This design was run with modified .lib files in place of the original ASAP7 PDK's. Gate delays, capacitances and power were changed (see the excerpt below), so these are not the results of the original ASAP7. The PDK's .lef, .gds and wire RC files are unchanged.

## src/rtl/mem_seq.sv

```systemverilog
`default_nettype none
// +----------------------------------------------------------------------------+
// | mem_seq : Neander memory-access sequencer (fetch/execute arbitration,      |
// |           REM/RDM load control, fixed-latency reads).                      |
// | Optional: MEMSEQ_FIXPRIO_EN selects fixed priority (X over F).             |
// | Revision: 1.0                                                              |
// +----------------------------------------------------------------------------+
module mem_seq #(
  parameter int AW      = 8,
  parameter int DW      = 16,
  parameter int MEM_LAT = 2
) (
  input  logic          clk,
  input  logic          rst,
  input  logic          req_f,
  input  logic [AW-1:0] addr_f,
  input  logic          req_x,
  input  logic [AW-1:0] addr_x,
  input  logic          we_x,
  input  logic [DW-1:0] wdata_x,
  output logic          gnt_f,
  output logic          gnt_x,
  output logic          done_f,
  output logic          done_x,
  output logic          rem_load,
  output logic [AW-1:0] rem_d,
  output logic          rdm_load,
  output logic [DW-1:0] rdm_d,
  input  logic [DW-1:0] mem_rdata,
  output logic          mem_re,
  output logic          mem_we,
  output logic          busy
);

  typedef enum logic [2:0] {
    S_IDLE    = 3'd0,
    S_ADDR    = 3'd1,
    S_RD_WAIT = 3'd2,
    S_CAPT    = 3'd3,
    S_WR_DATA = 3'd4,
    S_WR_STB  = 3'd5,
    S_DONE    = 3'd6
  } state_t;

  localparam logic [3:0] c_wait_init = 4'(MEM_LAT - 1);

  state_t          r_state;
  logic [3:0]      r_cnt;
  logic            r_own_x;
  logic            r_we;
  logic [AW-1:0]   r_addr;
  logic [DW-1:0]   r_wdata;
  logic            r_rdm_from_mem;
  logic            w_win_x;

`ifdef MEMSEQ_FIXPRIO_EN
  assign w_win_x = req_x;
`else
  logic r_last_x;
  // On a tie the requester that was not granted last wins.
  assign w_win_x = req_x & (~req_f | ~r_last_x);
`endif

  always_ff @(posedge clk) begin
    if (!rst) begin
      r_state        <= S_IDLE;
      r_cnt          <= 4'd0;
      r_own_x        <= 1'b0;
      r_we           <= 1'b0;
      r_addr         <= '0;
      r_wdata        <= '0;
      r_rdm_from_mem <= 1'b0;
      gnt_f          <= 1'b0;
      gnt_x          <= 1'b0;
      done_f         <= 1'b0;
      done_x         <= 1'b0;
      rem_load       <= 1'b0;
      rdm_load       <= 1'b0;
      mem_re         <= 1'b0;
      mem_we         <= 1'b0;
`ifndef MEMSEQ_FIXPRIO_EN
      r_last_x       <= 1'b1;
`endif
    end else begin
      gnt_f    <= 1'b0;
      gnt_x    <= 1'b0;
      done_f   <= 1'b0;
      done_x   <= 1'b0;
      rem_load <= 1'b0;
      rdm_load <= 1'b0;
      mem_re   <= 1'b0;
      mem_we   <= 1'b0;
      // Outputs are registered alongside the state they belong to.
      case (r_state)
        S_IDLE: begin
          if (req_f || req_x) begin
            r_state  <= S_ADDR;
            r_own_x  <= w_win_x;
            r_addr   <= w_win_x ? addr_x : addr_f;
            r_we     <= w_win_x & we_x;
            r_wdata  <= wdata_x;
            gnt_x    <= w_win_x;
            gnt_f    <= ~w_win_x;
            rem_load <= 1'b1;
`ifndef MEMSEQ_FIXPRIO_EN
            r_last_x <= w_win_x;
`endif
          end
        end
        S_ADDR: begin
          if (r_we) begin
            r_state        <= S_WR_DATA;
            rdm_load       <= 1'b1;
            r_rdm_from_mem <= 1'b0;
          end else begin
            r_state <= S_RD_WAIT;
            r_cnt   <= c_wait_init;
            mem_re  <= 1'b1;
          end
        end
        S_RD_WAIT: begin
          mem_re <= 1'b1;
          if (r_cnt == 4'd0) begin
            r_state        <= S_CAPT;
            rdm_load       <= 1'b1;
            r_rdm_from_mem <= 1'b1;
          end else begin
            r_cnt <= r_cnt - 4'd1;
          end
        end
        S_CAPT: begin
          r_state <= S_DONE;
          done_f  <= ~r_own_x;
          done_x  <= r_own_x;
        end
        S_WR_DATA: begin
          r_state <= S_WR_STB;
          mem_we  <= 1'b1;
        end
        S_WR_STB: begin
          r_state <= S_DONE;
          done_f  <= ~r_own_x;
          done_x  <= r_own_x;
        end
        S_DONE: begin
          r_state <= S_IDLE;
        end
        default: begin
          r_state <= S_IDLE;
        end
      endcase
    end
  end

  // Data buses are gated so every output is zero outside its load cycle.
  assign rem_d = rem_load ? r_addr : '0;
  assign rdm_d = !rdm_load ? '0 : (r_rdm_from_mem ? mem_rdata : r_wdata);
  assign busy  = (r_state != S_IDLE);

endmodule
`default_nettype wire

```

## config.mk

```make
export PLATFORM = asap7
export DESIGN_NAME = mem_seq
export DESIGN_NICKNAME = d
export VERILOG_FILES = /design/src/rtl/mem_seq.sv
export SDC_FILE = /design/constraint.sdc
export NUM_CORES = 1
export LEC_CHECK = 0
export BUFFER_PORTS_ARGS = -buffer_cell BUFx2_ASAP7_75t_R
export CAP_MARGIN = 20
export CORE_ASPECT_RATIO = 1.4
export CORE_UTILIZATION = 44
export CORNER = TC
export DETAILED_ROUTE_END_ITERATION = 7
export GPL_TIMING_DRIVEN = 0
export PLACE_DENSITY = 0.77
export SLEW_MARGIN = 25
export SYNTH_ARGS = -nofsm -noshare
export SYNTH_HDL_FRONTEND = slang
export SYNTH_SLANG_ARGS = --single-unit
export TC_NLDM_LIB_FILES = /design/modified/asap7sc7p5t_AO_RVT_TT_nldm_211120.lib /design/modified/asap7sc7p5t_INVBUF_RVT_TT_nldm_220122.lib /design/modified/asap7sc7p5t_OA_RVT_TT_nldm_211120.lib /design/modified/asap7sc7p5t_SIMPLE_RVT_TT_nldm_211120.lib /design/modified/asap7sc7p5t_SEQ_RVT_TT_nldm_220123.lib
export TNS_END_PERCENT = 50
```

## constraint.sdc

```tcl
# times in ps, capacitances in fF
create_clock -name clk -period 295 [get_ports clk]
set_clock_uncertainty 5 [all_clocks]
set_input_delay 29.5 -clock clk [delete_from_list [all_inputs] [get_ports clk]]
set_output_delay 29.5 -clock clk [all_outputs]
set_load 3 [all_outputs]
```

## asap7_excerpts/config.mk

```make
# From asap7/config.mk (excerpt)
# The design's config.mk overrides what is set with ?=.
export DONT_USE_CELLS          = *x1p*_ASAP7* *xp*_ASAP7*
export DONT_USE_CELLS          += SDF* ICG*
export IO_PLACER_H             ?= M4
export IO_PLACER_V             ?= M5
export MIN_ROUTING_LAYER       ?= M2
export MIN_CLK_ROUTING_LAYER   ?= M4
export MAX_ROUTING_LAYER       ?= M7
```

## asap7_excerpts/tech.lef

```lef
# From asap7/lef/asap7_tech_1x_201209.lef (excerpt)
LAYER M1
  TYPE ROUTING ;
  DIRECTION VERTICAL ;
  PITCH 0.036 ;
  WIDTH 0.018 ;
END M1
LAYER M2
  TYPE ROUTING ;
  DIRECTION HORIZONTAL ;
  WIDTH 0.018 ;
  PITCH 0.045 0.036 ;
END M2
LAYER M3
  TYPE ROUTING ;
  DIRECTION VERTICAL ;
  PITCH 0.036 ;
  WIDTH 0.018 ;
END M3
LAYER M4
  TYPE ROUTING ;
  DIRECTION HORIZONTAL ;
  PITCH 0.048 ;
  WIDTH 0.024 ;
END M4
LAYER M5
  TYPE ROUTING ;
  DIRECTION VERTICAL ;
  PITCH 0.048 ;
  WIDTH 0.024 ;
END M5
LAYER M6
  TYPE ROUTING ;
  DIRECTION HORIZONTAL ;
  PITCH 0.064 ;
  WIDTH 0.032 ;
END M6
LAYER M7
  TYPE ROUTING ;
  DIRECTION VERTICAL ;
  PITCH 0.064 ;
  WIDTH 0.032 ;
  TYPE ROUTING ;
  DIRECTION VERTICAL ;
END M7
# From asap7/lef/asap7sc7p5t_28_R_1x_220121a.lef (excerpt)
SITE asap7sc7p5t
  CLASS CORE ;
  SIZE 0.054 BY 0.270 ;
END asap7sc7p5t
```

## asap7_excerpts/setRC.tcl

```tcl
# From asap7/setRC.tcl (excerpt)
# Resistance in kohm and capacitance in fF, per um of wire. Final timing uses extracted values instead.
set_layer_rc -layer M2 -resistance 4.62311E-02 -capacitance 1.84542E-01
set_layer_rc -layer M3 -resistance 3.63251E-02 -capacitance 1.53955E-01
set_layer_rc -layer M4 -resistance 2.03083E-02 -capacitance 1.89434E-01
set_layer_rc -layer M5 -resistance 1.93005E-02 -capacitance 1.71593E-01
set_layer_rc -layer M6 -resistance 1.18619E-02 -capacitance 1.76146E-01
set_layer_rc -layer M7 -resistance 1.25311E-02 -capacitance 1.47030E-01
set_wire_rc -signal -resistance 3.23151E-02 -capacitance 1.73323E-01
set_wire_rc -clock -resistance 5.13971E-02 -capacitance 1.44549E-01
```

## asap7_excerpts/modified/cells.lib

```liberty
/* Modified .lib (not the original ASAP7 values) */
/* Excerpt of the modified library that the flow read. Cells: for some kinds of gate, the type with
   the most instances after synthesis of the first run. It also covers part of the worst setup path
   after layout of the first run. Delay tables are given for some arcs of that path, cut to the rows
   and columns near its slews and loads. Where several tables fit an arc's edges, the slowest sets
   its delay; tables that set no delay on this path are left out. The other tables are samples, cut
   to their first index points. All files have the units and conditions of the first. Everything
   else is left out. */
/* /design/modified/asap7sc7p5t_AO_RVT_TT_nldm_211120.lib (modified) */
library (asap7sc7p5t_AO_RVT_TT_nldm_211120) {
  delay_model : table_lookup;
  capacitive_load_unit (1,ff);
  leakage_power_unit : "1pW";
  time_unit : "1ps";
  voltage_unit : "1V";
  nom_voltage : 0.7;
  lu_table_template (delay_template_7x7_x1) {
    variable_1 : input_net_transition;
    variable_2 : total_output_net_capacitance;
  }
  cell (AO21x1_ASAP7_75t_R) {
    area : 0.08748;
    leakage_power () {
      value : 94.6397;
    }
    pin (Y) {
      direction : output;
      function : "(A1 * A2) + (B)";
      max_capacitance : 46.08;
      timing () {
        related_pin : "B";
        timing_sense : positive_unate;
        timing_type : combinational;
        when : "(!A1 * A2)";
        cell_fall (delay_template_7x7_x1) {
          index_1 ("10, 20, 40");
          index_2 ("0.72, 1.44");
          values ( \
            "22.7202, 25.8632", \
            "25.3559, 28.4781", \
            "29.81, 33.0374" \
          );
        }
      }
    }
    pin (A1) {
      direction : input;
      capacitance : 0.539344;
    }
    pin (A2) {
      direction : input;
      capacitance : 0.552919;
    }
    pin (B) {
      direction : input;
      capacitance : 0.553615;
    }
  }
}
/* /design/modified/asap7sc7p5t_INVBUF_RVT_TT_nldm_220122.lib (modified) */
library (asap7sc7p5t_INVBUF_RVT_TT_nldm_211120) {
  lu_table_template (delay_template_7x7_x1) {
    variable_1 : input_net_transition;
    variable_2 : total_output_net_capacitance;
  }
  power_lut_template (power_template_7x7_x1) {
    variable_1 : input_transition_time;
    variable_2 : total_output_net_capacitance;
  }
  cell (BUFx12f_ASAP7_75t_R) {
    area : 0.26244;
    pin (Y) {
      direction : output;
      function : "A";
      max_capacitance : 368.64;
      timing () {
        related_pin : "A";
        timing_sense : positive_unate;
        timing_type : combinational;
        cell_rise (delay_template_7x7_x1) {
          index_1 ("10, 20, 40");
          index_2 ("5.76, 11.52, 23.04");
          values ( \
            "17.9787, 20.7198, 25.4914", \
            "21.4056, 24.1337, 28.9086", \
            "26.5657, 29.3645, 34.2361" \
          );
        }
      }
    }
    pin (A) {
      direction : input;
      capacitance : 2.01488;
    }
  }
  cell (BUFx2_ASAP7_75t_R) {
    area : 0.0729;
    pin (Y) {
      direction : output;
      function : "A";
      max_capacitance : 92.16;
      timing () {
        related_pin : "A";
        timing_sense : positive_unate;
        timing_type : combinational;
        cell_fall (delay_template_7x7_x1) {
          index_1 ("5, 10");
          index_2 ("2.88, 5.76");
          values ( \
            "22.8088, 28.3873", \
            "24.6182, 30.1974" \
          );
        }
      }
    }
    pin (A) {
      direction : input;
      capacitance : 0.45948;
    }
  }
  cell (BUFx6f_ASAP7_75t_R) {
    area : 0.1458;
    leakage_power () {
      value : 421.55;
    }
    pin (Y) {
      direction : output;
      function : "A";
      max_capacitance : 184.32;
      internal_power () {
        related_pin : "A";
        rise_power (power_template_7x7_x1) {
          index_1 ("5, 10, 20");
          index_2 ("2.88, 5.76");
          values ( \
            "0.530762, 0.554805", \
            "0.519836, 0.542152", \
            "0.50453, 0.52313" \
          );
        }
      }
    }
    pin (A) {
      direction : input;
      capacitance : 1.03447;
    }
  }
  cell (INVx1_ASAP7_75t_R) {
    area : 0.04374;
    leakage_power () {
      value : 34.2764;
    }
    pin (Y) {
      direction : output;
      function : "!A";
      max_capacitance : 46.08;
    }
    pin (A) {
      direction : input;
      capacitance : 0.576533;
    }
  }
  cell (INVx2_ASAP7_75t_R) {
    area : 0.05832;
    pin (Y) {
      direction : output;
      function : "!A";
      max_capacitance : 92.16;
      timing () {
        related_pin : "A";
        timing_sense : negative_unate;
        timing_type : combinational;
        cell_rise (delay_template_7x7_x1) {
          index_1 ("20, 40");
          index_2 ("5.76, 11.52, 23.04");
          values ( \
            "13.9229, 21.5156, 36.6982", \
            "18.6335, 26.5321, 41.6601" \
          );
        }
      }
    }
    pin (A) {
      direction : input;
      capacitance : 1.10931;
    }
  }
}
/* /design/modified/asap7sc7p5t_OA_RVT_TT_nldm_211120.lib (modified) */
library (asap7sc7p5t_OA_RVT_TT_nldm_211120) {
  lu_table_template (delay_template_7x7_x1) {
    variable_1 : input_net_transition;
    variable_2 : total_output_net_capacitance;
  }
  power_lut_template (power_template_7x7_x1) {
    variable_1 : input_transition_time;
    variable_2 : total_output_net_capacitance;
  }
  cell (OA211x2_ASAP7_75t_R) {
    area : 0.11664;
    leakage_power () {
      value : 139.432;
    }
    pin (Y) {
      direction : output;
      function : "(A1 * B * C) + (A2 * B * C)";
      max_capacitance : 92.16;
      timing () {
        related_pin : "A1";
        timing_sense : positive_unate;
        timing_type : combinational;
        cell_rise (delay_template_7x7_x1) {
          index_1 ("5, 10");
          index_2 ("1.44, 2.88");
          values ( \
            "28.1331, 32.6104", \
            "29.64, 34.1228" \
          );
        }
      }
      internal_power () {
        related_pin : "C";
        when : "(!A1 * A2 * B)";
        rise_power (power_template_7x7_x1) {
          index_1 ("5, 10");
          index_2 ("1.44, 2.88, 5.76");
          values ( \
            "0.135014, 0.139449, 0.145115", \
            "0.1336, 0.138134, 0.14419" \
          );
        }
      }
    }
    pin (A1) {
      direction : input;
      capacitance : 0.444164;
    }
    pin (A2) {
      direction : input;
      capacitance : 0.470386;
    }
    pin (B) {
      direction : input;
      capacitance : 0.358369;
    }
    pin (C) {
      direction : input;
      capacitance : 0.368053;
    }
  }
}
/* /design/modified/asap7sc7p5t_SIMPLE_RVT_TT_nldm_211120.lib (modified) */
library (asap7sc7p5t_SIMPLE_RVT_TT_nldm_211120) {
  lu_table_template (delay_template_7x7_x1) {
    variable_1 : input_net_transition;
    variable_2 : total_output_net_capacitance;
  }
  cell (AND2x2_ASAP7_75t_R) {
    area : 0.08748;
    leakage_power () {
      value : 137.803;
    }
    pin (Y) {
      direction : output;
      function : "(A * B)";
      max_capacitance : 92.16;
      timing () {
        related_pin : "B";
        timing_sense : positive_unate;
        timing_type : combinational;
        cell_fall (delay_template_7x7_x1) {
          index_1 ("5, 10");
          index_2 ("1.44, 2.88");
          values ( \
            "18.4374, 21.439", \
            "20.077, 23.0952" \
          );
        }
      }
    }
    pin (A) {
      direction : input;
      capacitance : 0.468826;
    }
    pin (B) {
      direction : input;
      capacitance : 0.510532;
    }
  }
  cell (NAND2x1_ASAP7_75t_R) {
    area : 0.08748;
    leakage_power () {
      value : 53.8289;
    }
    pin (Y) {
      direction : output;
      function : "(!A) + (!B)";
      max_capacitance : 46.08;
      timing () {
        related_pin : "A";
        timing_sense : negative_unate;
        timing_type : combinational;
        cell_rise (delay_template_7x7_x1) {
          index_1 ("5, 10");
          index_2 ("0.72, 1.44, 2.88");
          values ( \
            "8.50922, 10.9399, 15.6807", \
            "9.91585, 12.4263, 17.1513" \
          );
        }
      }
    }
    pin (A) {
      direction : input;
      capacitance : 0.851557;
    }
    pin (B) {
      direction : input;
      capacitance : 0.851685;
    }
  }
  cell (NOR2x1_ASAP7_75t_R) {
    area : 0.08748;
    leakage_power () {
      value : 92.731;
    }
    pin (Y) {
      direction : output;
      function : "(!A * !B)";
      max_capacitance : 46.08;
      timing () {
        related_pin : "B";
        timing_sense : negative_unate;
        timing_type : combinational;
        cell_fall (delay_template_7x7_x1) {
          index_1 ("5, 10, 20, 40");
          index_2 ("0.72, 1.44");
          values ( \
            "6.99121, 9.33787", \
            "8.51724, 10.8492", \
            "10.9812, 13.9441", \
            "14.3616, 18.3999" \
          );
        }
      }
    }
    pin (A) {
      direction : input;
      capacitance : 1.04141;
    }
    pin (B) {
      direction : input;
      capacitance : 1.05787;
    }
  }
  cell (OR3x1_ASAP7_75t_R) {
    area : 0.08748;
    leakage_power () {
      value : 87.92;
    }
    pin (Y) {
      direction : output;
      function : "(A) + (B) + (C)";
      max_capacitance : 46.08;
      timing () {
        related_pin : "A";
        timing_sense : positive_unate;
        timing_type : combinational;
        cell_rise (delay_template_7x7_x1) {
          index_1 ("5, 10");
          index_2 ("0.72, 1.44");
          values ( \
            "15.3004, 18.8197", \
            "17.2275, 20.7401" \
          );
        }
      }
    }
    pin (A) {
      direction : input;
      capacitance : 0.449547;
    }
    pin (B) {
      direction : input;
      capacitance : 0.420327;
    }
    pin (C) {
      direction : input;
      capacitance : 0.420544;
    }
  }
  cell (XOR2x2_ASAP7_75t_R) {
    area : 0.16038;
    leakage_power () {
      value : 196.222;
    }
    pin (Y) {
      direction : output;
      function : "(A * !B) + (!A * B)";
      max_capacitance : 92.16;
      timing () {
        related_pin : "A";
        timing_sense : positive_unate;
        timing_type : combinational;
        when : "!B";
        cell_rise (delay_template_7x7_x1) {
          index_1 ("5, 10, 20");
          index_2 ("1.44, 2.88, 5.76");
          values ( \
            "25.0851, 29.3394, 36.6306", \
            "26.3987, 30.6501, 37.9412", \
            "28.8345, 33.0661, 40.3318" \
          );
        }
      }
    }
    pin (A) {
      direction : input;
      capacitance : 0.699836;
    }
    pin (B) {
      direction : input;
      capacitance : 0.738744;
    }
  }
}
/* /design/modified/asap7sc7p5t_SEQ_RVT_TT_nldm_220123.lib (modified) */
library (asap7sc7p5t_SEQ_RVT_TT_nldm_220123) {
  lu_table_template (delay_template_7x7) {
    variable_1 : input_net_transition;
    variable_2 : total_output_net_capacitance;
  }
  power_lut_template (passive_power_template_7x1) {
    variable_1 : input_transition_time;
  }
  cell (DFFHQNx1_ASAP7_75t_R) {
    area : 0.2916;
    leakage_power () {
      value : 183.79;
    }
    pin (QN) {
      direction : output;
      function : "IQN";
      max_capacitance : 46.08;
      timing () {
        related_pin : "CLK";
        timing_sense : non_unate;
        timing_type : rising_edge;
        cell_fall (delay_template_7x7) {
          index_1 ("20, 40, 80");
          index_2 ("0.72, 1.44");
          values ( \
            "63.5124, 70.1056", \
            "70.6158, 77.1988", \
            "80.3278, 86.9468" \
          );
        }
      }
    }
    pin (CLK) {
      direction : input;
      capacitance : 0.488978;
      internal_power () {
        when : "(!D * !QN)";
        fall_power (passive_power_template_7x1) {
          index_1 ("5, 10, 20");
          values ( \
            "0.516453, 0.513365, 0.508055" \
          );
        }
      }
    }
    pin (D) {
      direction : input;
      capacitance : 0.575587;
    }
    ff (IQN,IQNN) {
      clocked_on : "CLK";
      next_state : "!D";
    }
  }
}
```

(results with the modified .lib)
# Yosys cells after proc, flatten, opt, wreduce, memory -nomap -nowiden
# Cells that the tools add are included.
dict set report word_totals {
  register_bits 43
  latch_bits 0
  ramBits 0
  rom_bits 0
  inputBits 53
  wordCells 68
  mem_count 0
}
dict set report op_classes {
  addsub 1
  n_mul 0
  div 0
  magnitude_cmp 0
  n_eq_ne 10
  shift 0
  mux 21
  bitwise 7
  n_reduce_logical 13
}
# cell count
set ops {}
lappend ops {{16-bit two-way mux} 2}
lappend ops {{8-bit two-way mux} 2}
lappend ops {{3-bit case mux with 5 select lines} 1}
lappend ops {{2-bit != test (second input constant)} 5}
lappend ops {{3-bit two-way mux} 3}
lappend ops {{3-bit AND reduction} 3}
lappend ops {{4-bit two-way mux} 2}
lappend ops {{4-bit case mux with 2 select lines} 1}
lappend ops {{2-bit AND reduction} 4}
lappend ops {{1-bit two-way mux} 7}
lappend ops {{3-bit by 2-bit == test with 1-bit output (second input constant)} 2}
lappend ops {{3-bit == test (second input constant)} 2}
lappend ops {{1-bit case mux with 2 select lines} 3}
lappend ops {{4-bit logical NOT} 1}
lappend ops {{1-bit inverter} 4}
lappend ops {{4-bit by 1-bit subtractor with 4-bit output (second input constant)} 1}
lappend ops {{3-bit by 1-bit == test with 1-bit output (second input constant)} 1}
lappend ops {{3-bit logical NOT} 1}
lappend ops {{3-bit nonzero test} 1}
lappend ops {{1-bit AND} 2}
lappend ops {{2-bit nonzero test} 1}
lappend ops {{2-bit OR reduction} 1}
lappend ops {{1-bit logical OR} 1}
lappend ops {{1-bit bitwise OR} 1}

# Longest topological paths before layout
# Gate-level depths: netlist of the first run.
dict set report logic_depth {
  word_depth 4
  depth_mapped 7
  depth_no_buf 4
}

# Worst setup path before layout of the first run
# No wires, ideal clock.
dict set report synth_path {
  kind {register to register}
  start {reg r_state[1]}
  end {reg r_addr[0]}
  setup_time_ps 15.8
  arrival_ps 229.0
  required_time_ps 274.2
  path_slack_ps 45.3
  stages_incl_launch_ff 8
  path_cell_list {DFFHQNx1 BUFx6f AND3x4 OAI21x1 BUFx6f NAND2x1 OA211x2 BUFx6f}
}
dict set report synth_between {
  elab_chain_cells 2
}
# element line
set synth_rtl {}
lappend synth_rtl {{start: declaration} 47} ;# state_t r_state;
lappend synth_rtl {{start signal: assignment} 66} ;# r_state <= S_IDLE;
lappend synth_rtl {{start signal: assignment} 97} ;# r_state <= S_ADDR;
lappend synth_rtl {{start signal: assignment} 112} ;# r_state <= S_WR_DATA;
lappend synth_rtl {{3-bit logical NOT} 94} ;# case (r_state)
lappend synth_rtl {{2-bit AND reduction (no line)} --}
lappend synth_rtl {{end signal: assignment} 99} ;# r_addr <= w_win_x ? addr_x : addr_f;
lappend synth_rtl {{end: declaration} 51} ;# logic [AW-1:0] r_addr;
# No other way between the ends.
# A chain may end at the register's enable or synchronous reset.

# Worst setup path after layout of the first run
dict set report layout_path {
  start {reg r_rdm_from_mem}
  end {out rdm_d[6]}
}
dict set report layout_between {
  elab_chain_cells 2
}
# element line
set layout_rtl {}
lappend layout_rtl {{start: declaration} 53} ;# logic r_rdm_from_mem;
lappend layout_rtl {{start signal: assignment} 72} ;# r_rdm_from_mem <= 1'b0;
lappend layout_rtl {{start signal: assignment} 114} ;# r_rdm_from_mem <= 1'b0;
lappend layout_rtl {{start signal: assignment} 126} ;# r_rdm_from_mem <= 1'b1;
lappend layout_rtl {{16-bit two-way mux (2 in series)} 157} ;# assign rdm_d = !rdm_load ? '0 : (r_rdm_from_mem ? mem_rdata : r_wdata);
lappend layout_rtl {{end: declaration} 28} ;# output logic [DW-1:0] rdm_d,
# No other way between the ends.

# Use of the excerpt's cells after synthesis of the first run
# lib_cell count total_area_um2
set synth_cells_by_type {}
lappend synth_cells_by_type {DFFHQNx1 43 12.539}
lappend synth_cells_by_type {OA211x2 35 4.082}
lappend synth_cells_by_type {AO21x1 29 2.537}
lappend synth_cells_by_type {BUFx6f 27 3.937}
lappend synth_cells_by_type {AND2x2 25 2.187}
lappend synth_cells_by_type {NOR2x1 25 2.187}
lappend synth_cells_by_type {NAND2x1 24 2.100}
lappend synth_cells_by_type {INVx1 21 0.919}
lappend synth_cells_by_type {BUFx2 15 1.094}
lappend synth_cells_by_type {OR3x1 4 0.350}
lappend synth_cells_by_type {XOR2x2 2 0.321}
lappend synth_cells_by_type {{other types (14)} 32 3.514}
lappend synth_cells_by_type {total 282 35.765}

# Worst setup path after layout of the first run, arc by arc
# Loads are pin plus wire capacitance. Wire resistance can move a delay away from a plain table lookup.
dict set report layout_path_start {
  kind {register to output}
  launch_clk_at_ps 56.2
}
# lib_cell arc edge_in_out input_wire_delay_ps input_slew_ps output_load_fF arc_delay_ps
set layout_arcs {}
lappend layout_arcs {DFFHQNx1 {CLK -> QN} {rise -> fall} 0.0 40.9 1.16 74.8}
lappend layout_arcs {INVx2 {A -> Y} {fall -> rise} 0.1 28.2 6.18 16.1}
lappend layout_arcs {BUFx12f {A -> Y} {rise -> rise} 0.9 22.5 11.80 24.5}
lappend layout_arcs {NOR2x1 {B -> Y} {rise -> fall} 0.8 15.8 0.59 9.4}
lappend layout_arcs {AO21x1 {B -> Y} {fall -> fall} 0.0 14.9 0.53 23.2}
lappend layout_arcs {AND2x2 {B -> Y} {fall -> fall} 0.0 8.9 0.48 17.7}
lappend layout_arcs {BUFx2 {A -> Y} {fall -> fall} 0.0 6.9 3.14 23.9}
dict set report layout_capture {
  arrival_ps 247.9
  required_time_ps 260.5
  path_slack_ps 12.6
}

(results with the modified .lib)
==> results of run 1 <==
-- stage by stage --
| step | setup slack, ps | utilization, % | setup TNS [ps] | cell area, sq um |
|---|---|---|---|---|
| global route | -0.0214 | 57.5 | -0.0214 | 45.8 |
| global placement | 32.2 | 55.6 | 0 | 44.2 |
| floorplan | 45.3 | - | 0 | 35.8 |
| CTS | 2.66 | 56.8 | 0 | 45.2 |
| finish | 12.6 | 57.5 | 0 | 45.8 |
| detailed placement | 29.1 | 55.6 | 0 | 44.2 |
-- area by class of cell --
class	count	area share, %
sequential	43	27.4
buffer	46	12.7
clock buffer	8	1.66
multi-input combinational	172	36.9
inverter	21	2.04
timing repair buffer	88	14.4
tap	78	4.97
-- timing repair --
item                       4_1_cts  5_1_grt
hold buffers                     1        0
gates resized for setup          7       13
setup endpoints to repair       16       13
hold endpoints to repair         1        0
setup buffers                    0        2
-- flip-flops by register name (all words and copies together), names as in the netlist --
register and count:
r_wdata 16, r_addr 8, r_cnt 4, r_state 3, done_f 1, done_x 1, gnt_f 1, gnt_x 1
mem_re 1, mem_we 1, r_last_x 1, r_own_x 1, r_rdm_from_mem 1, r_we 1, rdm_load 1, rem_load 1
-- synthesized netlist by cell type, types with 2 or more instances --
master     n  area, sq um
OA21x2     3        0.306
AO21x1    29         2.54
AOI21x1    3        0.350
XOR2x2     2        0.321
OAI21x1    2        0.233
INVx1     21        0.919
AND3x1     7        0.612
NAND2x1   24         2.10
AO32x1     2        0.233
AND2x2    25         2.19
OR3x1      4        0.350
NOR2x1    25         2.19
BUFx6f    27         3.94
OA211x2   35         4.08
BUFx3      3        0.262
BUFx2     15         1.09
DFFHQNx1  43         12.5
AND4x1     5        0.510
-- report_power, final --
part / internal, mW / switching (mW) / leakage, nW / total [mW]
combinational: 0.157 / 0.115 / 33.1 / 0.273
clock: 0.0434 / 0.0531 / 0.896 / 0.0965
sequential: 0.199 / 0.0206 / 7.74 / 0.220
-- worst paths after layout --
path,start,endpoint,depth (start not counted)
min,req_f,gnt_f,3
max reg2reg,r_state[0],r_addr[2],7
max,r_rdm_from_mem,rdm_d[6],6
min reg2reg,r_own_x,done_f,1
-- layer usage --
metal | share of wire [%] | wire length, um | GRT usage (%) | vias up
M7 | 0 | 0 | 0 | -
M6 | 0 | 0 | 0 | 0
M5 | 6.2 | 43 | 3.20 | 0
M4 | 9.4 | 65 | 2.56 | 51
M3 | 51 | 356 | 15.6 | 142
M2 | 33 | 228 | 13.0 | 1316
M1 | - | - | - | 1114
-- worst min-delay path, cell delays in order --
cell and delay [ps]:
BUFx2 19, OA21x2 28, AND3x1 16
-- placed cells by master (no fill, tap or decap), types with 2 or more instances in the layout --
| cell type | n |
|---|---|
| AND4x1 | 5 |
| BUFx2 | 93 |
| AO32x1 | 2 |
| AND2x2 | 25 |
| NOR2x1 | 25 |
| OAI21x1 | 2 |
| BUFx12f | 2 |
| BUFx6f | 29 |
| OA211x2 | 35 |
| AO21x1 | 29 |
| INVx1 | 20 |
| NAND2x1 | 24 |
| OA21x2 | 3 |
| AND3x1 | 7 |
| DFFHQNx1 | 43 |
| BUFx3 | 16 |
| OR3x1 | 4 |
| XOR2x2 | 2 |
| AOI21x1 | 3 |
-- cell families after synthesis --
family	after synthesis	share of synthesized area (%)
DFF	43	35.1
AOI/OAI and AO/OA	77	23.0
and+or+nand+nor	93	23.3
xor gates and xnor gates	2	0.897
buffers and inverters	67	17.7
==> metrics, run 1 <==
status=complete, no violations; Max-slew headroom=78.6%; largest net degree at the start of global routing=13; DIE WIDTH=9.62 um; root buf cell=BUFx2; Crit. End Element=output port; worst path bufs/invs=3; crit path DAT=248 ps; drc violations=0; CP required=261 ps; crit start category=register; Initial Util=44.9%; final hold violations=0; final setup fails=0; Cells after DPL=445; Slew @ Worst Pin=68.6 ps; Fillers=438; die area=122 sq um; hold slack final=3.77 ps; Worst-Skew Late Latency=56 ps; clk slew on worst S/H paths=41 ps; ys flop type=DFFHQNx1; Leakage Power=41.7 nW; Final GP Congestion=0.527; vias post-DR=2,623; Reg area=12.5 sq um; DRT iter0 DRCs=31; drt pass-1 iters=4; vias in the first global route=2,667; Nets=430; MaxCap Viol Count=0; Ports=86; critical path's top delay family=flip-flops; CTS H-Tree Depth=2; core area=79.6 sq um; Synthesized Nets=335; Seq/Total Area, Yosys=35.1%; Max Root-Sink Buffers=2; Peak VDD IR=3.53 mV; Avg Vias per Cell=5.75; ant diodes=0; PortBufs=85; Detail Placement HPWL=578 um; CP max stage delay=75 ps; reg2reg setup slack=18 ps; Non-Filler Instances=456; worst min-delay path class=in2reg; fin crit share=95.7%; crit path max fanout=10; crit-path cells=INVx2 -> BUFx12f -> NOR2x1 -> AO21x1 -> AND2x2 -> BUFx2; share of flip-flops with an asynchronous set or reset=0%; Fmax=3540 MHz; mean routed wirelength per cell=1.52 um; Power Density=12,900 mW/mm^2; syn avg cell area=0.127 sq um; Synth-to-Final Area Change=28.0%; row cnt=39; Synth Register Bits=43; critical path class=reg2out; Die Ht=12.7 um; Unique masters post-synth=25; global-route wire length before repair=1120 um; min Tclk post-route=282 ps; Syn Inst Count=282; Critical Path Slowest Stage Cell=DFFHQNx1; fraction of layout cells with a size suffix above 1=55.8%; Yosys warning count=1; Total GRT Usage=7.08%; Multi-input gate area=16.9 sq um; Slew Viols, Final=0; total power=0.589 mW; Num CTS Buffers=5; Detail Route Antenna Nets=0; CTS tree=built; Post-Syn Area=35.8 sq um; clk sink count=43; final wirelength=693 um; Overflow after GRT=0
(Power assumes the default switching activity.)
==> inputs of run 2 (changes only) <==
--- a/config.mk
+++ b/config.mk
@@ -5,6 +5,7 @@
 export SDC_FILE = /design/constraint.sdc
 export NUM_CORES = 1
 export LEC_CHECK = 0
+export ABC_AREA = 1
 export BUFFER_PORTS_ARGS = -buffer_cell BUFx2_ASAP7_75t_R
 export CAP_MARGIN = 20
 export CORE_ASPECT_RATIO = 1.4
(results with the modified .lib)
==> run 2 against run 1 <==
Effect of this change:
- the run now ends with setup timing unresolved
- synthesized area shrank 1.7%
- critical path type unchanged
- total power grew 36%
- global-route usage grew 0.33 points
- cell count grew 14%
==> metrics, run 2 <==
synth top area cells=DFFHQNx1 (36%), NOR2x1 (12%), NAND2x1 (12%) (was DFFHQNx1 (35%), OA211x2 (11%), BUFx6f (11%)); Final GP Congestion=0.534 (was 0.527); Fillers=420 (was 438); fin crit share=102% (was 95.7%); final hold violations=0 (unchanged); commonest non-fill, non-tap cell in the layout=BUFx2 (unchanged); MaxCap Viol Count=0 (unchanged); share of flip-flops with an asynchronous set or reset=0% (unchanged); Yosys warning count=1 (unchanged); GR Util M4=2.95% (was 2.56%); Fmax=3340 MHz (was 3540 MHz); Syn Inst Count=300 (was 282); clk slew on worst S/H paths=45 ps (was 41 ps); critical path class=reg2out (unchanged); most used routing layer=M3 (unchanged); Avg Vias per Cell=5.33 (was 5.75); Synthesized Nets=353 (was 335); crit start category=register (unchanged); Max Root-Sink Buffers=2 (unchanged); crit path DAT=265 ps (was 248 ps); Die Ht=12.6 um (was 12.7 um); M3 GRT Util=16.3% (was 15.6%); total power=0.802 mW (was 0.589 mW); post-route setup TNS=-14.1 ps (was 0 ps); CP most frequent cell=BUFx6f; CTS H-Tree Depth=2 (unchanged); Seq/Total Area, Yosys=35.7% (was 35.1%); commonest cells after routing, fill and taps aside=BUFx2 (138), NOR2x1 (49), NAND2x1 (48), DFFHQNx1 (43), INVx1 (34) (was BUFx2 (93), DFFHQNx1 (43), OA211x2 (35), BUFx6f (29), AO21x1 (29)); Slew @ Worst Pin=68.2 ps (was 68.6 ps); Non-Filler Instances=518 (was 456); Num CTS Buffers=5 (unchanged); min-delay src=addr_f[3] (was req_f); vias in the first global route=2,880 (was 2,667); Crit. Startpoint=r_rdm_from_mem (unchanged); setup ws final=-4.83 ps (was 12.6 ps); Slew Viols, Final=0 (unchanged); worst path bufs/invs=4 (was 3); mean routed wirelength per cell=1.35 um (was 1.52 um); CP max stage delay=75 ps (about the same); Layout Utilization=64.7% (was 57.5%); top flop regs=r_wdata: 16 flops, r_addr: 8 flops, r_cnt: 4 flops (unchanged); Yosys top cell by area=DFFHQNx1 (unchanged); Nets=494 (was 430); failing checks=setup timing; row cnt=38 (was 39); die area=120 sq um (was 122 sq um); Largest register FFs=16 (unchanged); ant diodes=0 (unchanged); Synth Register Bits=43 (unchanged); final setup fails=4 (was 0); status=complete, but fails checks (was complete, no violations); Reg with most FFs=r_wdata (unchanged); CP required=261 ps (about the same); Peak VDD IR=4.12 mV (was 3.53 mV); Yosys top cell area share=35.7% (was 35.1%); Leakage Power=44.3 nW (was 41.7 nW); DP Worst Slack=37.4 ps (was 29.1 ps); vias post-DR=2,763 (was 2,623); Unique masters post-synth=20 (was 25); Ports=86 (unchanged); PortBufs=85 (unchanged); RSZ-0062 raised after global routing=true; Post-Syn Area=35.2 sq um (was 35.8 sq um); drt pass-1 iters=2 (was 4); Critical Path Slowest Stage Cell=DFFHQNx1 (unchanged); critical path's top delay family=buffers and inverters (was flip-flops); clk sink count=43 (unchanged); ys flop type=DFFHQNx1 (unchanged); final wirelength=698 um (was 693 um); Worst-Skew Late Latency=59 ps (was 56 ps); hold slack final=2.41 ps (was 3.77 ps); crit path max fanout=7 (was 10); CTS tree=built (unchanged); fraction of layout cells with a size suffix above 1=48.2% (was 55.8%); Synth-to-Final Area Change=41.6% (was 28.0%); Cells after DPL=461 (was 445); area post-placement=43.6 sq um (was 44.2 sq um); largest net degree at the start of global routing=14 (was 13); worst min-delay path class=in2reg (unchanged); syn avg cell area=0.117 sq um (was 0.127 sq um); Max-slew headroom=78.7% (was 78.6%); drc violations=0 (unchanged); FF-to-FF Start=r_state[1] (was r_state[0]); M2 Usage GRT=12.8% (was 13.0%); DRT iter0 DRCs=13 (was 31); Total GRT Usage=7.41% (was 7.08%); core area=77.0 sq um (was 79.6 sq um); min Tclk post-route=300 ps (was 282 ps); Overflow after GRT=0 (unchanged); Detail Route Antenna Nets=0 (unchanged); Crit. End Element=output port (unchanged); global-route wire length before repair=1170 um (was 1120 um); top cells by count, synth=NOR2x1 (49), NAND2x1 (48), DFFHQNx1 (43) (was DFFHQNx1 (43), OA211x2 (35), AO21x1 (29)); Initial Util=45.6% (was 44.9%); DIE WIDTH=9.55 um (was 9.62 um); post-route cell area=49.8 sq um (was 45.8 sq um); most frequent cell after synthesis=NOR2x1 (was DFFHQNx1); Power Density=16,100 mW/mm^2 (was 12,900 mW/mm^2); crit-path cells=BUFx6f -> BUFx6f -> NAND2x1 -> OA211x2 -> BUFx3 -> BUFx6f (was INVx2 -> BUFx12f -> NOR2x1 -> AO21x1 -> AND2x2 -> BUFx2); root buf cell=BUFx2 (unchanged); Detail Placement HPWL=529 um (was 578 um)
## run 2: worst reg2reg max path, delay by kind of cell (launching register included)
| kind | cells | stage delay, ps |
|---|---|---|
| buf+inv | 5 | 99 |
| flops | 1 | 75 |
| simple gates | 4 | 59 |
| compound gates | 1 | 10 |
## run 2: timing repair
item | CTS | global route
hold buffers | 54 | 3
hold endpoints to repair | 27 | 3
setup endpoints to repair | 16 | 8
setup buffers | 2 | 0
resized for setup | 53 | 5
cloned | 2 | 0
## run 2: cells by family (layout without fill, tap and decap cells)
| group | count (synthesis) | after routing | synth area share, % |
|---|---|---|---|
| xor+xnor | 1 | 1 | 0.456 |
| simple gates | 119 | 119 | 30.6 |
| buf+inv | 70 | 212 | 12.7 |
| flops | 43 | 43 | 35.7 |
| compound gates | 67 | 67 | 20.6 |
## run 2: cell type report
cell class,count,area [sq um],share of cell area (%)
Multi-Input combinational cell,187,18.1,36.4
Clock buffer,5,0.365,0.732
Tap cell,76,2.22,4.45
Timing Repair Buffer,146,12.2,24.4
Sequential cell,43,12.5,25.2
Inverter,36,1.60,3.22
Buffer,22,2.55,5.12
Clock inverter,3,0.219,0.439
## run 2: layer usage
layer / wire length (um) / vias to the layer above
M7: 0 / -
M6: 0 / 0
M5: 49 / 0
M4: 65 / 51
M3: 361 / 123
M2: 223 / 1386
M1: - / 1203
## run 2: final timing paths
path	depth (start not counted)	endpoint	slack, ps
max	6	rdm_d[15]	-5
max reg2reg	10	r_addr[4]	37
min reg2reg	1	r_last_x	60
min	5	r_addr[3]	2
## run 2: report_power, final
part           switching (mW)  internal (mW)  total (mW)
logic                   0.239          0.203       0.443
clock network          0.0576         0.0218      0.0794
registers              0.0380          0.242       0.280
==> inputs of run 3 (changes only) <==
--- a/config.mk
+++ b/config.mk
@@ -8,12 +8,15 @@
 export ABC_AREA = 1
 export BUFFER_PORTS_ARGS = -buffer_cell BUFx2_ASAP7_75t_R
 export CAP_MARGIN = 20
+export CELL_PAD_IN_SITES_DETAIL_PLACEMENT = 1
+export CELL_PAD_IN_SITES_GLOBAL_PLACEMENT = 2
 export CORE_ASPECT_RATIO = 1.4
-export CORE_UTILIZATION = 44
+export CORE_MARGIN = 2.5
+export CORE_UTILIZATION = 31
 export CORNER = TC
 export DETAILED_ROUTE_END_ITERATION = 7
 export GPL_TIMING_DRIVEN = 0
-export PLACE_DENSITY = 0.77
+export PLACE_DENSITY = 0.86
 export SLEW_MARGIN = 25
 export SYNTH_ARGS = -nofsm -noshare
 export SYNTH_HDL_FRONTEND = slang
(results with the modified .lib)
==> run 3 against run 2 <==
Effect of this change:
- the run still ends with setup timing unresolved
- fmax fell by 0.51%
- non-clock buffer count is 1 lower
- sequential power about the same
- register-to-register slack barely moved
- core utilization decreased by 18 points
- die area increased by 110%
- largest power group unchanged
- cell area increased by 0.91%
- clock power grew 60%
- count of clock-buffer cells in the layout up 2
- total power rose by 5.6%
- sequential cell count did not move
- largest cell class unchanged
- wire length is 33% higher
==> metrics, run 3 (synthesis results as in run 2) <==
status=complete, but fails checks (unchanged); failing checks=setup timing (unchanged); commonest cells after routing, fill and taps aside=BUFx2 (132), NOR2x1 (49), NAND2x1 (48), DFFHQNx1 (43), INVx1 (34) (was BUFx2 (138), NOR2x1 (49), NAND2x1 (48), DFFHQNx1 (43), INVx1 (34)); Reg with most FFs=r_wdata (unchanged); DRT iter0 DRCs=29 (was 13); final hold violations=0 (unchanged); clk slew on worst S/H paths=28 ps (was 45 ps); Total GRT Usage=4.66% (was 7.41%); worst r2r dst=r_addr[7] (was r_addr[4]); Power Density=16,900 mW/mm^2 (was 16,100 mW/mm^2); worst min-delay path class=in2reg (unchanged); Final GP Congestion=0.504 (was 0.534); drt pass-1 iters=4 (was 2); Slew Viols, Final=0 (unchanged); setup ws final=-6.36 ps (was -4.83 ps); critical path class=reg2out (unchanged); total power=0.847 mW (was 0.802 mW); CP required=261 ps (about the same); Crit. End Element=output port (unchanged); fin crit share=102% (about the same); top flop regs=r_wdata: 16 flops, r_addr: 8 flops, r_cnt: 4 flops (unchanged); root buf cell=BUFx4 (was BUFx2); row cnt=45 (was 38); crit path to=rdm_d[13] (was rdm_d[15]); fraction of layout cells with a size suffix above 1=48.1% (was 48.2%); Initial Util=32.5% (was 45.6%); final setup fails=7 (was 4); commonest non-fill, non-tap cell in the layout=BUFx2 (unchanged); MaxCap Viol Count=0 (unchanged); drc violations=0 (unchanged); Max Root-Sink Buffers=2 (unchanged); Num CTS Buffers=5 (unchanged); vias post-DR=2,716 (was 2,763); Detail Route Antenna Nets=0 (unchanged); Max-slew headroom=79.0% (was 78.7%); Worst-Skew Late Latency=61 ps (was 59 ps); final wirelength=928 um (was 698 um); Seq pwr share=33.2% (was 34.9%); Overflow after GRT=0 (unchanged); Crit. Startpoint=r_rdm_from_mem (unchanged); die area=246 sq um (was 120 sq um); clock share of power=14.9% (was 9.9%); largest net degree at the start of global routing=14 (unchanged); Synth-to-Final Area Change=42.9% (was 41.6%); vias in the first global route=2,984 (was 2,880); Slew @ Worst Pin=67.2 ps (was 68.2 ps); Switching Share=40.1% (was 41.8%); reg2reg setup slack=38 ps (was 37 ps); global-route wire length before repair=1470 um (was 1170 um); RSZ-0062 raised after global routing=true (unchanged); Detail Placement HPWL=754 um (was 529 um); min Tclk post-route=301 ps (was 300 ps); crit start category=register (unchanged); Layout Utilization=46.4% (was 64.7%); Leakage Power=43.9 nW (was 44.3 nW); Nets=493 (was 494); crit path max fanout=7 (unchanged); ant diodes=0 (unchanged); Fmax=3320 MHz (was 3340 MHz); WL M2=337 um (was 223 um); Ports=86 (unchanged); Avg Vias per Cell=5.11 (was 5.33); worst-case reg-to-reg path depth=10 (unchanged); Die Ht=17.6 um (was 12.6 um); Int Power=0.507 mW (was 0.467 mW); Fillers=797 (was 420); combinational power share=51.8% (was 55.2%); Largest register FFs=16 (unchanged); Peak VDD IR=3.64 mV (was 4.12 mV); Multi-input gate area=18.1 sq um (unchanged); PortBufs=85 (unchanged); core area=108 sq um (was 77.0 sq um); CTS H-Tree Depth=2 (unchanged); Reg area=12.5 sq um (unchanged); CTS tree=built (unchanged); DIE WIDTH=14.0 um (was 9.55 um); mean routed wirelength per cell=1.75 um (was 1.35 um); clk sink count=43 (unchanged); FF-to-FF Start=r_state[1] (unchanged); crit path DAT=267 ps (was 265 ps); M4 WL=73 um (was 65 um); sw power=0.339 mW (was 0.335 mW); DR WL M3=440 um (was 361 um)
-- run 3: changes by cell type in the layout (fill, tap and decap cells not counted), moves of 2 or more --
cell,delta
BUFx2,-6
BUFx4,+5
BUFx4f,+4
BUFx6f,-4
BUFx3,+2
INVx3,-2
-- run 3: layout make-up --
type,instances,area share (%)
multi-input combinational,187,36.1
sequential,43,25.0
timing repair buffer,142,23.1
buffer,25,5.34
tap,90,5.22
inverter,36,3.19
clock buffer,7,1.94
clock inverter,1,0.145
-- run 3: worst min path at each step --
stage          slack (ps)      start  cells past startpoint         to
6_report                7  addr_f[6]                      5  r_addr[6]
5_1_grt                 5  addr_f[4]                      5  r_addr[4]
4_1_cts                 5  addr_f[5]                      5  r_addr[5]
3_5_place_dp           49        rst                      3   r_cnt[0]
3_3_place_gp           48        rst                      3   r_cnt[0]
2_1_floorplan          23        rst                      2   r_cnt[0]
-- run 3: power by group through the flow --
stage | registers (mW) | logic, mW | clock network [mW]
after floorplan | 0.285 | 0.328 | 0
after global placement | 0.288 | 0.392 | 0
after detailed placement | 0.290 | 0.396 | 0
after CTS | 0.282 | 0.443 | 0.130
after global routing | 0.285 | 0.466 | 0.134
final | 0.281 | 0.439 | 0.127
-- run 3: stage by stage --
step | worst slack, ps | std cells | TNS (ps) | cell area (sq um) | hold slack [ps]
2_1_floorplan | 64.5 | 300 | 0 | 35.2 | 23.2
3_3_place_gp | 36.5 | 475 | 0 | 44.0 | 48.3
3_5_place_dp | 33.3 | 475 | 0 | 44.0 | 48.5
4_1_cts | -10.3 | 533 | -70.5 | 50.3 | 4.63
5_1_grt | -15.6 | 531 | -103 | 50.2 | 5.04
6_report | -6.36 | 531 | -38.0 | 50.2 | 6.74
-- run 3: worst max-delay path: stages (launching register included) --
cell	delay [ps]
DFFHQNx1	73
BUFx6f	28
BUFx6f	22
NAND2x1	6
OA211x2	36
BUFx3	20
BUFx6f	18
-- run 3: what timing repair did --
item	4_1_cts	5_1_grt
resized for setup	59	5
setup buffers	1	0
cloned	2	0
hold endpoints to repair	27	0
hold buffers	54	0
endpoints found under the setup margin	16	9
-- run 3: layer usage --
metal / GRT usage [%] / share of wire (%)
M2: 8.43 / 36
M3: 9.70 / 47
M4: 1.88 / 7.9
M5: 2.65 / 8.3
M6: 0 / 0
M7: 0 / 0
